===== config.mk =====
export PLATFORM = asap7
export DESIGN_NAME = pet_banked_address_decoder
export DESIGN_NICKNAME = d
export VERILOG_FILES = /design/src/rtl/pet_memmap_pkg.sv /design/src/rtl/io_priority_select.sv /design/src/rtl/pet_banked_address_decoder.sv
export SDC_FILE = /design/constraint.sdc
export NUM_CORES = 1
export LEC_CHECK = 0
export BUFFER_PORTS_ARGS = -buffer_cell BUFx2_ASAP7_75t_R
export CORE_MARGIN = 2
export CORE_UTILIZATION = 53
export CORNER = WC
export CTS_CLUSTER_SIZE = 30
export DETAILED_ROUTE_END_ITERATION = 6
export GPL_TIMING_DRIVEN = 0
export PLACE_DENSITY = 0.9
export SETUP_SLACK_MARGIN = 30.0
export SLEW_MARGIN = 20
export SYNTH_ARGS = -nofsm -noshare
export SYNTH_HDL_FRONTEND = slang
export SYNTH_SLANG_ARGS = --single-unit

===== constraint.sdc =====
# times in ps, capacitances in fF
create_clock -name clk -period 435 [get_ports clk]
set_clock_uncertainty 15 [all_clocks]
set_input_delay 43.5 -clock clk [delete_from_list [all_inputs] [get_ports clk]]
set_output_delay 43.5 -clock clk [all_outputs]
set_load 1 [all_outputs]

===== src/rtl/pet_memmap_pkg.sv =====
// rtl/pet_memmap_pkg.sv - PET memory map bounds, expansion control fields and helpers
package pet_memmap_pkg;

  localparam int RAM_ADDR_WIDTH = 17;

  // Stock map region bounds
  localparam logic [15:0] SCREEN_BASE = 16'h8000;
  localparam logic [15:0] SCREEN_END  = 16'h8FFF;
  localparam logic [15:0] ROM_BASE    = 16'h9000;
  localparam logic [15:0] IO_SIZE     = 16'h0800;

  // Bit positions in the expansion control byte; bit 4 has no function
  localparam int CTRL_EXP_EN   = 7;
  localparam int CTRL_IO_PEEK  = 6;
  localparam int CTRL_SCR_PEEK = 5;
  localparam int CTRL_HI_SEL   = 3;
  localparam int CTRL_LO_SEL   = 2;
  localparam int CTRL_WP_HI    = 1;
  localparam int CTRL_WP_LO    = 0;

  // Only the meaningful control fields are kept, so the unused bit never reaches a flop
  typedef struct packed {
    logic exp_en;
    logic io_peek;
    logic scr_peek;
    logic hi_sel;
    logic lo_sel;
    logic wp_hi;
    logic wp_lo;
  } ctrl_t;

  function automatic ctrl_t ctrl_from_byte(input logic [7:0] b);
    ctrl_t c;
    c.exp_en   = b[CTRL_EXP_EN];
    c.io_peek  = b[CTRL_IO_PEEK];
    c.scr_peek = b[CTRL_SCR_PEEK];
    c.hi_sel   = b[CTRL_HI_SEL];
    c.lo_sel   = b[CTRL_LO_SEL];
    c.wp_hi    = b[CTRL_WP_HI];
    c.wp_lo    = b[CTRL_WP_LO];
    return c;
  endfunction

  function automatic logic in_range(input logic [15:0] a, input logic [15:0] lo,
                                    input logic [15:0] hi);
    return (a >= lo) && (a <= hi);
  endfunction

endpackage


===== src/rtl/io_priority_select.sv =====
// rtl/io_priority_select.sv - MSB-first one-hot encoder for I/O device selects
module io_priority_select #(
  parameter int N = 4
) (
  input  logic [N-1:0] req,
  output logic [N-1:0] onehot
);

  // Scan upward so the highest set request bit is the one left standing
  always_comb begin
    onehot = '0;
    for (int i = 0; i < N; i++) begin
      if (req[i]) begin
        onehot    = '0;
        onehot[i] = 1'b1;
      end
    end
  end

endmodule


===== src/rtl/pet_banked_address_decoder.sv =====
// rtl/pet_banked_address_decoder.sv - registered PET address decoder with 8096-style banking
module pet_banked_address_decoder
  import pet_memmap_pkg::*;
#(
  parameter logic [15:0] IO_BASE    = 16'hE800,
  parameter int          IO_SEL_LSB = 4,
  parameter int          IO_COUNT   = 4,
  parameter logic [15:0] CTRL_ADDR  = 16'hFFF0,
  parameter bit          EXPANSION  = 1'b1
) (
  input  logic                      clk,
  input  logic                      reset,
  input  logic                      cpu_strobe,
  input  logic [15:0]               cpu_addr,
  input  logic                      cpu_we,
  input  logic [7:0]                cpu_data,
  output logic                      decode_valid,
  output logic [RAM_ADDR_WIDTH-1:0] ram_addr,
  output logic                      ram_enable,
  output logic                      ram_we,
  output logic                      io_enable,
  output logic [IO_COUNT-1:0]       io_select,
  output logic                      is_mirrored,
  output logic                      is_readonly
);

  localparam logic [15:0] IO_LAST = IO_BASE + IO_SIZE - 16'd1;

  ctrl_t ctrl;

  logic                      ctrl_wr;
  logic                      exp_en;
  logic                      io_hit;
  logic                      screen_hit;
  logic                      banked;
  logic [IO_COUNT-1:0]       prio_sel;
  logic [RAM_ADDR_WIDTH-1:0] d_ram_addr;
  logic                      d_ram_en;
  logic                      d_ram_we;
  logic                      d_io_en;
  logic [IO_COUNT-1:0]       d_io_sel;
  logic                      d_mir;
  logic                      d_ro;

  assign ctrl_wr    = EXPANSION && cpu_strobe && cpu_we && (cpu_addr == CTRL_ADDR);
  assign exp_en     = EXPANSION && ctrl.exp_en;
  assign io_hit     = in_range(cpu_addr, IO_BASE, IO_LAST);
  assign screen_hit = in_range(cpu_addr, SCREEN_BASE, SCREEN_END);

  // Upper half is banked unless a peek bit hands a window back to the stock map
  assign banked = exp_en && cpu_addr[15]
                  && !(ctrl.scr_peek && screen_hit)
                  && !(ctrl.io_peek && io_hit);

  io_priority_select #(.N(IO_COUNT)) u_io_sel (
    .req    (cpu_addr[IO_SEL_LSB +: IO_COUNT]),
    .onehot (prio_sel)
  );

  // Control register; the decode of the writing strobe still sees the old value
  always_ff @(posedge clk or posedge reset) begin
    if (reset) begin
      ctrl <= '0;
    end else if (ctrl_wr) begin
      ctrl <= ctrl_from_byte(cpu_data);
    end
  end

  // Combinational decode of the current bus address against stock or banked map
  always_comb begin
    d_ram_addr = {1'b0, cpu_addr};
    d_io_en    = io_hit;
    d_ram_en   = !io_hit;
    d_mir      = screen_hit;
    d_ro       = !io_hit && (cpu_addr >= ROM_BASE);
    d_io_sel   = io_hit ? prio_sel : '0;
    if (banked) begin
      d_ram_addr = {1'b1, cpu_addr[14], cpu_addr[14] ? ctrl.hi_sel : ctrl.lo_sel,
                    cpu_addr[13:0]};
      d_io_en    = 1'b0;
      d_ram_en   = 1'b1;
      d_mir      = 1'b0;
      d_ro       = cpu_addr[14] ? ctrl.wp_hi : ctrl.wp_lo;
      d_io_sel   = '0;
    end
    d_ram_we = cpu_we && d_ram_en && !d_ro;
  end

  // Output stage: capture on strobe, hold otherwise; valid pulses for one cycle
  always_ff @(posedge clk or posedge reset) begin
    if (reset) begin
      decode_valid <= 1'b0;
      ram_addr     <= '0;
      ram_enable   <= 1'b0;
      ram_we       <= 1'b0;
      io_enable    <= 1'b0;
      io_select    <= '0;
      is_mirrored  <= 1'b0;
      is_readonly  <= 1'b0;
    end else begin
      decode_valid <= cpu_strobe;
      if (cpu_strobe) begin
        ram_addr    <= d_ram_addr;
        ram_enable  <= d_ram_en;
        ram_we      <= d_ram_we;
        io_enable   <= d_io_en;
        io_select   <= d_io_sel;
        is_mirrored <= d_mir;
        is_readonly <= d_ro;
      end
    end
  end

endmodule


==> results of run 1 <==
==> placed cells by master, fill, tap and decap left out <==
cell type / n
AO32x1: 1
NOR2x1: 2
AND5x2: 1
OR4x1: 3
OA31x2: 2
NAND2x1: 18
OAI22x1: 4
BUFx8: 1
AO22x2: 1
OAI21x1: 2
OA21x2: 17
BUFx3: 1
NOR3x1: 1
INVx2: 1
OA211x2: 1
AND3x1: 3
AOI21x1: 8
AO21x1: 3
DFFASRHQNx1: 34
BUFx4f: 1
AND2x2: 2
BUFx12: 2
AND4x1: 9
INVx3: 1
TIEHIx1: 34
NAND3x1: 4
BUFx6f: 1
AND5x1: 1
OR2x4: 1
INVx1: 47
AND4x2: 1
OR3x1: 6
BUFx2: 78
==> Yosys cell counts, drive strengths merged, types with 2 or more instances <==
| cell | instances | area [um^2] |
|---|---|---|
| AOI21 | 8 | 0.933 |
| OA21 | 17 | 1.74 |
| NAND2 | 18 | 1.57 |
| NAND3 | 4 | 0.642 |
| OAI22 | 4 | 0.583 |
| OR3 | 6 | 0.525 |
| INV | 48 | 2.10 |
| OR4 | 3 | 0.306 |
| OA31 | 2 | 0.437 |
| AO21 | 3 | 0.262 |
| AND4 | 10 | 1.04 |
| NOR2 | 2 | 0.175 |
| DFFASRHQN | 34 | 12.9 |
| BUF | 8 | 0.714 |
| AND2 | 2 | 0.175 |
| AND3 | 3 | 0.262 |
| AND5 | 2 | 0.408 |
| OAI21 | 2 | 0.233 |
==> worst max path at each step <==
stage                        start                       end  cells after the start
6_report       ctrl[4]$_DFFE_PP0P_        ram_we$_DFFE_PP0P_                      5
3_3_place_gp   ctrl[4]$_DFFE_PP0P_  ram_addr[14]$_DFFE_PP0P_                      4
5_1_grt        ctrl[4]$_DFFE_PP0P_        ram_we$_DFFE_PP0P_                      5
3_5_place_dp   ctrl[4]$_DFFE_PP0P_  ram_addr[14]$_DFFE_PP0P_                      4
2_1_floorplan  ctrl[4]$_DFFE_PP0P_        ram_we$_DFFE_PP0P_                      5
4_1_cts        ctrl[4]$_DFFE_PP0P_        ram_we$_DFFE_PP0P_                      5
==> cell type report <==
| class | count | area (um^2) | area share, % |
|---|---|---|---|
| buffer | 8 | 0.714 | 2.06 |
| clock buffer | 6 | 0.539 | 1.56 |
| clock inverter | 1 | 0.0729 | 0.210 |
| inverter | 48 | 2.11 | 6.10 |
| multi-input combinational | 91 | 9.94 | 28.7 |
| sequential | 34 | 12.9 | 37.2 |
| tap | 50 | 1.46 | 4.21 |
| tie | 34 | 1.49 | 4.29 |
| timing repair buffer | 70 | 5.42 | 15.7 |
==> flip-flops by register name, summed over array words and instances, names as in the netlist <==
register,count
decode_valid,1
is_readonly,1
io_select,4
io_enable,1
ram_addr,17
exp_en,1
ram_enable,1
is_mirrored,1
ram_we,1
ctrl,6
==> worst min-delay path, stage by stage <==
cell     delay, ps
BUFx2           23
INVx1           18
NAND2x1         14
OA21x2          25
==> metal layers <==
metal | vias to the layer above | share of wire [%] | GRT usage, %
M1 | 768 | - | -
M2 | 1033 | 33 | 12.2
M3 | 183 | 49 | 12.6
M4 | 41 | 12 | 2.15
M5 | 0 | 6.4 | 2.61
M6 | 0 | 0 | 0
M7 | - | 0 | 0
==> power breakdown <==
| part | internal (uW) | leakage [uW] | total [uW] | switching (uW) |
|---|---|---|---|---|
| Sequential | 62.1 | 0.0875 | 64.3 | 2.08 |
| Clock | 16.0 | 0.00908 | 38.7 | 22.8 |
| Combinational | 16.0 | 0.220 | 32.8 | 16.6 |
==> through the flow <==
| step | utilization [%] | power [uW] | worst slack [ps] |
|---|---|---|---|
| after floorplan | - | 84.9 | 79.3 |
| after global placement | 69.8 | 95.4 | 65.8 |
| after detailed placement | 70.8 | 97.0 | 62.1 |
| after CTS | 74.5 | 136 | 54.6 |
| after global routing | 74.8 | 140 | 39.8 |
| final | 74.8 | 136 | 49.8 |
==> repair_timing <==
| action | in CTS | in global routing |
|---|---|---|
| hold buffers | 15 | 2 |
| gates resized for setup | 0 | 0 |
| hold endpoints to repair | 31 | 2 |
==> cell families (layout without fill, tap and decap cells) <==
logic type	Yosys count	after routing
AOI/OAI and AO/OA	39	39
buffers and inverters	56	133
and+or+nand+nor	52	52
other	1	34
DFF	34	34
==> results.json, run 1 <==
{
  "status": "finished, final reports clean",
  "fmax_mhz": 2600,
  "m3RoutedLength_um": 288,
  "layout-drive-gt1-share_pct": 38.4,
  "r2r-end": "ram_we$_DFFE_PP0P_",
  "ir_drop_mv": 1.49,
  "ctsRootBufferMaster": "BUFx2",
  "synth_comb_area_leader": "simple AND/OR/NAND/NOR gates",
  "synth_ff_type": "DFFASRHQNx1",
  "drtIter0Drc": 65,
  "dieHeight_um": 11.0,
  "clock-sinks": 34,
  "synth_compound_area_share_pct": 17.8,
  "crit-reg2reg-launch": "ctrl[4]$_DFFE_PP0P_",
  "core-area_um2": 46.3,
  "cp.arrival_ps": 418,
  "grt.overflow.total": 0,
  "synth-simple-area-share_pct": 20.9,
  "drv_slew": 0,
  "cpMaxStageDelayCell": "DFFASRHQNx1",
  "cp_cell_sequence": "OR4x1 > NAND3x1 > OR3x1 > AO32x1 > BUFx3",
  "cts_tree": "built",
  "hold_path_end": "ram_addr[1]$_DFFE_PP0P_",
  "maxCapViolations": 0,
  "diodes": 0,
  "max_slew.worst_pin.slew_ps": 124,
  "syn-cell-area_um2": 25.7,
  "p_per_area_nw_per_um2": 3920,
  "whs_ps": 0.453,
  "synth_fa_ha_area_share_pct": 0,
  "ys_types": 29,
  "syn_avg_cell_area_um2": 0.141,
  "worst_setup_path_end_kind": "register",
  "setup_violations": 0,
  "fin_crit_sh_pct": 88.6,
  "gp_congestion": 0.534,
  "max_stage_delay_ps": 111,
  "port_buffers": 51,
  "vias_per_cell": 5.92,
  "clk_path_buf_depth": 2,
  "track_usage_pct": 6.10,
  "worst-setup-path-type": "register to register",
  "dp_hpwl_um": 477,
  "insertion_delay_ps": 75,
  "syn_inst": 182,
  "fillers": 247,
  "synthXorXnorAreaFrac_pct": 0,
  "die_area_um2": 120,
  "reg2reg_setup_slack_ps": 50,
  "startpoint_type": "register",
  "initial_core_util_pct": 55.5,
  "max_slew_margin_pct": 61.1,
  "clk_pin_slew_worst_paths_ps": 48,
  "firstDrtPassIters": 2,
  "instances_no_fill": 342,
  "yosys_warnings": 1,
  "hold_start": "cpu_addr[1]",
  "fin_area_um2": 34.6,
  "wl_m2_um": 196,
  "required_ps": 467,
  "crit_family": "simple AND/OR/NAND/NOR gates",
  "synthArstFlopShare_pct": 100,
  "ys_ff_latch": 34,
  "grt_setup_unrepaired": "no",
  "dr_wl_m4_um": 69,
  "area_growth_pct": 34.8,
  "wire_per_inst_um": 1.73,
  "grt_max_degree": 19,
  "hold_depth": 4,
  "nets": 320,
  "cts_setup_buffers": 0,
  "post-route-drc-count": 0,
  "synth.yosys.seq_area_share_pct": 50.2,
  "wl_um": 593,
  "worst_r2r_path_depth": 5,
  "antenna_left": 0,
  "die_x_um": 11.0,
  "cts_made_buffers": 5,
  "htree_levels": 2,
  "fin_setup_tns_ps": 0,
  "crit_fanout": 6,
  "p_leak_uw": 0.317,
  "rows": 25,
  "hold_viol": 0,
  "crit_buf_inv": 1,
  "boundaryPins": 55,
  "grt_pass1_vias": 1863,
  "placed_cell_area_um2": 32.8,
  "min_path_type": "input pin to register",
  "grt_pass1_wl_um": 952,
  "post-route-min-period_ps": 385,
  "post-place-cells": 318,
  "routed-via-count": 2025
}
(Power assumes the default switching activity.)
==> run 2, diff against run 1 <==
--- a/config.mk
+++ b/config.mk
@@ -5,14 +5,15 @@
 export SDC_FILE = /design/constraint.sdc
 export NUM_CORES = 1
 export LEC_CHECK = 0
-export BUFFER_PORTS_ARGS = -buffer_cell BUFx2_ASAP7_75t_R
 export CORE_MARGIN = 2
-export CORE_UTILIZATION = 53
+export CORE_UTILIZATION = 59
 export CORNER = WC
 export CTS_CLUSTER_SIZE = 30
 export DETAILED_ROUTE_END_ITERATION = 6
+export DONT_BUFFER_PORTS = 1
 export GPL_TIMING_DRIVEN = 0
-export PLACE_DENSITY = 0.9
+export PLACE_DENSITY = 0.86
+export RECOVER_POWER = 100
 export SETUP_SLACK_MARGIN = 30.0
 export SLEW_MARGIN = 20
 export SYNTH_ARGS = -nofsm -noshare
==> run 2 against run 1 <==
Effect of this change: maximum frequency fell by 2.7%; design area fell by 4.8%; power fell by 3.9%; clock power fell by 3%; critical path depth did not move; sequential power barely moved; highest routed layer unchanged.
==> results.json, run 2 (synthesis gave the netlist of run 1 again) <==
{
  "fmax_mhz": 2520,
  "cts_setup_buffers": 0,
  "die_x_um": 10.6,
  "drtIter0Drc": 40,
  "max_slew_margin_pct": 60.4,
  "dieHeight_um": 10.6,
  "crit_fanout": 4,
  "post-route-drc-count": 0,
  "cpMaxStageDelayCell": "DFFASRHQNx1",
  "reg_top3": "ram_addr (17), ctrl (6), io_select (4)",
  "top_register": "ram_addr",
  "grt_max_degree": 18,
  "dp_hpwl_um": 442,
  "ir_drop_mv": 1.65,
  "drv_slew": 0,
  "firstDrtPassIters": 3,
  "area_growth_pct": 28.4,
  "gp_congestion": 0.519,
  "core-area_um2": 40.6,
  "diodes": 0,
  "clk_pin_slew_worst_paths_ps": 54,
  "nets": 307,
  "final_cell_mix": "BUFx2, INVx1, DFFASRHQNx1, TIEHIx1, NAND2x1",
  "clk_path_buf_depth": 2,
  "vias_per_cell": 6.24,
  "status": "finished, final reports clean",
  "rows": 23,
  "worst_setup_path_end_kind": "register",
  "routed-via-count": 2033,
  "grt_pass1_vias": 1916,
  "regArea_um2": 12.9,
  "p_per_area_nw_per_um2": 3960,
  "grt.overflow.total": 0,
  "wl_um": 637,
  "pre_cts_ws_ps": 59.5,
  "max_stage_delay_ps": 112,
  "min_path_type": "input pin to register",
  "die_area_um2": 112,
  "max_slew.worst_pin.slew_ps": 127,
  "track_usage_pct": 6.90,
  "wire_per_inst_um": 1.95,
  "initial_core_util_pct": 63.3,
  "maxCapViolations": 0,
  "insertion_delay_ps": 80,
  "placed_cell_area_um2": 28.9,
  "cp_cell_sequence": "OR4x1 > AND4x1 > OR3x1 > BUFx2 > OAI22x1",
  "fillers": 184,
  "grt_pass1_wl_um": 959,
  "cts_resized": 0,
  "port_buffers": 0,
  "grt_setup_unrepaired": "no",
  "cts_tree": "built",
  "ctsRootBufferMaster": "BUFx2",
  "startpoint_type": "register",
  "required_ps": 468,
  "fin_crit_sh_pct": 91.0,
  "worst-setup-path-type": "register to register",
  "post-route-min-period_ps": 396,
  "boundaryPins": 55,
  "cts_made_buffers": 5,
  "htree_levels": 2,
  "final_common_cell": "BUFx2",
  "hold_viol": 0,
  "whs_ps": 3.57,
  "clock-sinks": 34,
  "antenna_left": 0,
  "setup_violations": 0,
  "largest_register_ffs": 17,
  "layout-drive-gt1-share_pct": 34.6,
  "p_leak_uw": 0.289,
  "multiInputGateArea_um2": 9.75,
  "cp.arrival_ps": 429,
  "fin_setup_tns_ps": 0,
  "fin_ws_ps": 39.0,
  "fin_area_um2": 33.0
}
==> run 2: cell count changes in the layout (fill, tap and decap cells not counted), sizes merged <==
cell,before,now
BUF,84,70
INV,49,51
==> run 2: worst max-delay path, delay by kind of cell (launching register included) <==
kind	cells	cell delay (ps)
AO/OA/AOI/OAI	1	20
buffers and inverters	1	39
flip-flops	1	112
AND/OR/NAND/NOR	3	178
==> run 2: stage by stage <==
stage                     util (%)  instances  power (uW)
after floorplan                  -        215        84.9
after global placement        70.2        261        87.3
after detailed placement      71.3        263        88.5
after CTS                     82.3        324         131
after global routing          81.3        326         135
final                         81.3        326         131
==> run 2: what timing repair did <==
action                                 CTS  global route
endpoints found under the hold margin   63             4
setup endpoints to repair                0             0
hold buffers                            53             2
==> run 2: final timing paths <==
check                                      start                       end  slack (ps)  depth (start not counted)
setup / recovery             ctrl[4]$_DFFE_PP0P_  io_select[1]$_DFFE_PP0P_          39                          5
hold / removal                       cpu_data[7]        exp_en$_DFFE_PP0P_           4                          4
setup reg to reg             ctrl[4]$_DFFE_PP0P_  io_select[1]$_DFFE_PP0P_          39                          5
hold reg to reg            io_enable$_DFFE_PP0P_     io_enable$_DFFE_PP0P_          68                          1
max in group asynchronous                  reset    ram_enable$_DFFE_PP0P_         317                          5
min in group asynchronous                  reset        ram_we$_DFFE_PP0P_          42                          5
==> run 2: power breakdown <==
part,leakage (uW),internal [uW],switching (uW)
sequential,0.0875,62.1,2.11
clock,0.00860,12.0,25.7
combinational,0.193,13.0,15.4
==> run 2: metal layers <==
layer / vias up / part of all wire, % / wire (um) / track usage (%)
M1: 743 / - / - / -
M2: 1049 / 29 / 187 / 13.0
M3: 196 / 47 / 300 / 14.1
M4: 45 / 14 / 90 / 2.77
M5: 0 / 9.1 / 58 / 3.81
M6: 0 / 0 / 0 / 0
M7: - / 0 / 0 / 0
==> run 2: final cells by class <==
| class | count | area share [%] |
|---|---|---|
| Clock buffer | 5 | 1.10 |
| Timing Repair Buffer | 57 | 12.7 |
| Sequential cell | 34 | 39.1 |
| Tie cell | 34 | 4.51 |
| Clock inverter | 3 | 0.751 |
| Multi-Input combinational cell | 91 | 29.6 |
| Tap cell | 46 | 4.07 |
| Buffer | 8 | 1.90 |
| Inverter | 48 | 6.36 |
==> run 3, diff against run 2 <==
--- a/config.mk
+++ b/config.mk
@@ -5,6 +5,7 @@
 export SDC_FILE = /design/constraint.sdc
 export NUM_CORES = 1
 export LEC_CHECK = 0
+export ABC_AREA = 1
 export CORE_MARGIN = 2
 export CORE_UTILIZATION = 59
 export CORNER = WC
@@ -19,3 +20,4 @@
 export SYNTH_ARGS = -nofsm -noshare
 export SYNTH_HDL_FRONTEND = slang
 export SYNTH_SLANG_ARGS = --single-unit
+export TNS_END_PERCENT = 100
==> run 3 against run 2 <==
Effect of this change: synthesized cell count unchanged; design area up 2.2%; flip-flop and latch count unchanged; first-iteration DRC count down 2.5%; final cell count up 4.0%; highest routed layer unchanged.
==> results.json, run 3 <==
{
  "status": "finished, final reports clean",
  "yosys_warnings": 1,
  "core-area_um2": 40.2,
  "grt_pass1_vias": 1975,
  "ys_types": 23,
  "setup_violations": 0,
  "multiInputGateArea_um2": 9.86,
  "diodes": 0,
  "die_area_um2": 112,
  "vias_per_cell": 5.81,
  "fin_crit_sh_pct": 89.8,
  "area_growth_pct": 32.2,
  "grt_setup_unrepaired": "no",
  "firstDrtPassIters": 3,
  "initial_core_util_pct": 63.4,
  "die_x_um": 10.6,
  "synth_area_leaders": "DFFASRHQNx1, INVx1, NOR2x1",
  "ys_ff_latch": 34,
  "cp.arrival_ps": 423,
  "synth_ff_type": "DFFASRHQNx1",
  "cp_cell_sequence": "NOR2x1 > INVx1 > AOI21x1 > NAND2x1 > NAND2x2 > NAND2x2 > OA21x2",
  "hold_start": "cpu_addr[11]",
  "cpMaxStageDelayCell": "DFFASRHQNx1",
  "syn_inst": 182,
  "crit_fanout": 5,
  "largest_register_ffs": 17,
  "worst_r2r_path_depth": 7,
  "fin_setup_tns_ps": 0,
  "crit_buf_inv": 1,
  "htree_levels": 2,
  "placed_cell_area_um2": 28.6,
  "rows": 23,
  "synth_fa_ha_area_share_pct": 0,
  "boundaryPins": 55,
  "whs_ps": 3.46,
  "synthArstFlopShare_pct": 100,
  "crit-reg2reg-launch": "exp_en$_DFFE_PP0P_",
  "hold_viol": 0,
  "final_common_cell": "BUFx2",
  "grt.overflow.total": 0,
  "crit_family": "simple AND/OR/NAND/NOR gates",
  "wl_um": 633,
  "p_per_area_nw_per_um2": 3790,
  "dieHeight_um": 10.6,
  "wire_per_inst_um": 1.87,
  "regArea_um2": 12.9,
  "synth.yosys.seq_area_share_pct": 50.5,
  "reg2reg_setup_slack_ps": 44,
  "grt_pass1_wl_um": 976,
  "hold_depth": 3,
  "yosys.area.top_type": "DFFASRHQNx1",
  "cts_tree": "built",
  "antenna_left": 0,
  "max_slew.worst_pin.slew_ps": 107,
  "synthXorXnorAreaFrac_pct": 0,
  "startpoint_type": "register",
  "fmax_mhz": 2560,
  "ys_top_cells_by_count": "INVx1, DFFASRHQNx1, NOR2x1",
  "worst-setup-path-type": "register to register",
  "synth.most_common_cell": "INVx1",
  "reg_top3": "ram_addr (17), ctrl (6), io_select (4)",
  "grt_max_degree": 14,
  "crit_path_frequent_cell": "NAND2x2",
  "critical_path_depth": 7,
  "postLayoutCoreUtil_pct": 83.8,
  "gp_congestion": 0.570,
  "drv_slew": 0,
  "syn-cell-area_um2": 25.5,
  "hold_path_end": "ram_addr[11]$_DFFE_PP0P_",
  "routed-via-count": 1970,
  "fillers": 157,
  "min_path_type": "input pin to register",
  "r2r-end": "io_enable$_DFFE_PP0P_",
  "synth_comb_area_leader": "simple AND/OR/NAND/NOR gates",
  "maxCapViolations": 0,
  "nets": 321,
  "cts_made_buffers": 5,
  "fin_area_um2": 33.7,
  "dp_hpwl_um": 424,
  "max_slew_margin_pct": 66.7,
  "syn_avg_cell_area_um2": 0.140,
  "track_usage_pct": 6.97,
  "layout-drive-gt1-share_pct": 34.1,
  "insertion_delay_ps": 75,
  "synth-simple-area-share_pct": 22.9,
  "post-route-min-period_ps": 391,
  "clk_path_buf_depth": 2,
  "worst_setup_path_end_kind": "register",
  "drtIter0Drc": 39,
  "ir_drop_mv": 1.73,
  "top_register": "ram_addr",
  "ctsRootBufferMaster": "BUFx2",
  "clk_pin_slew_worst_paths_ps": 45,
  "clock-sinks": 34,
  "synth_compound_area_share_pct": 16.0,
  "p_leak_uw": 0.309,
  "post-route-drc-count": 0,
  "required_ps": 467,
  "port_buffers": 0,
  "max_stage_delay_ps": 105,
  "final_cell_mix": "BUFx2, INVx1, DFFASRHQNx1, TIEHIx1, NOR2x1",
  "synth_top_cell_area_share_pct": 50.5
}
[run 3: power breakdown]
group	switching (uW)	leakage [uW]	internal, uW	total [uW]
Sequential	2.65	0.0832	60.4	63.1
Combinational	16.9	0.219	13.0	30.1
Clock	21.9	0.00660	12.6	34.5
[run 3: kinds of logic (layout without fill, tap and decap cells)]
kind of cell | after synthesis | count (layout)
AOI/OAI and AO/OA | 38 | 38
and+or+nand+nor | 60 | 60
DFF | 34 | 34
other | 1 | 34
buffers and inverters | 49 | 127
[run 3: per-stage QoR]
stage | instances | worst slack, ps | total power, uW
final | 339 | 44.3 | 128
after CTS | 332 | 66.4 | 127
after global placement | 261 | 81.2 | 86.1
after floorplan | 215 | 93.7 | 83.9
after global routing | 339 | 35.2 | 132
after detailed placement | 263 | 74.5 | 87.2
[run 3: cell type report]
type / instances / share of cell area (%)
flip-flops and latches: 34 / 38.2
clock buffers: 7 / 1.51
inverters: 43 / 5.79
multi-input cells: 98 / 29.2
well taps: 46 / 3.98
tie cells: 34 / 4.41
repair buffers: 71 / 15.3
plain buffers: 6 / 1.51
[run 3: what timing repair did]
item / CTS / global route
hold buffers: 62 / 7
endpoints found under the setup margin: 0 / 0
gates resized for setup: 0 / 0
endpoints found under the hold margin: 65 / 7
setup buffers: 0 / 0
[run 3: worst max-delay path by stage]
stage	start	end	slack (ps)
6_report	exp_en$_DFFE_PP0P_	io_enable$_DFFE_PP0P_	44
5_1_grt	exp_en$_DFFE_PP0P_	io_enable$_DFFE_PP0P_	35
4_1_cts	exp_en$_DFFE_PP0P_	io_enable$_DFFE_PP0P_	66
3_5_place_dp	exp_en$_DFFE_PP0P_	io_enable$_DFFE_PP0P_	74
3_3_place_gp	exp_en$_DFFE_PP0P_	io_enable$_DFFE_PP0P_	81
2_1_floorplan	exp_en$_DFFE_PP0P_	io_enable$_DFFE_PP0P_	94
[run 3: worst reg2reg max path, stage delays in order, from the launching register on]
cell and delay, ps:
DFFASRHQNx1 105, NOR2x1 26, INVx1 19, AOI21x1 24
NAND2x1 56, NAND2x2 45, NAND2x2 34, OA21x2 37
[run 3: metal layers]
metal / vias up / track usage (%) / wire (um)
M7: - / 0 / 0
M6: 0 / 0 / 0
M5: 0 / 3.80 / 62
M4: 43 / 3.48 / 91
M3: 169 / 15.2 / 310
M2: 1018 / 11.5 / 168
M1: 740 / - / -
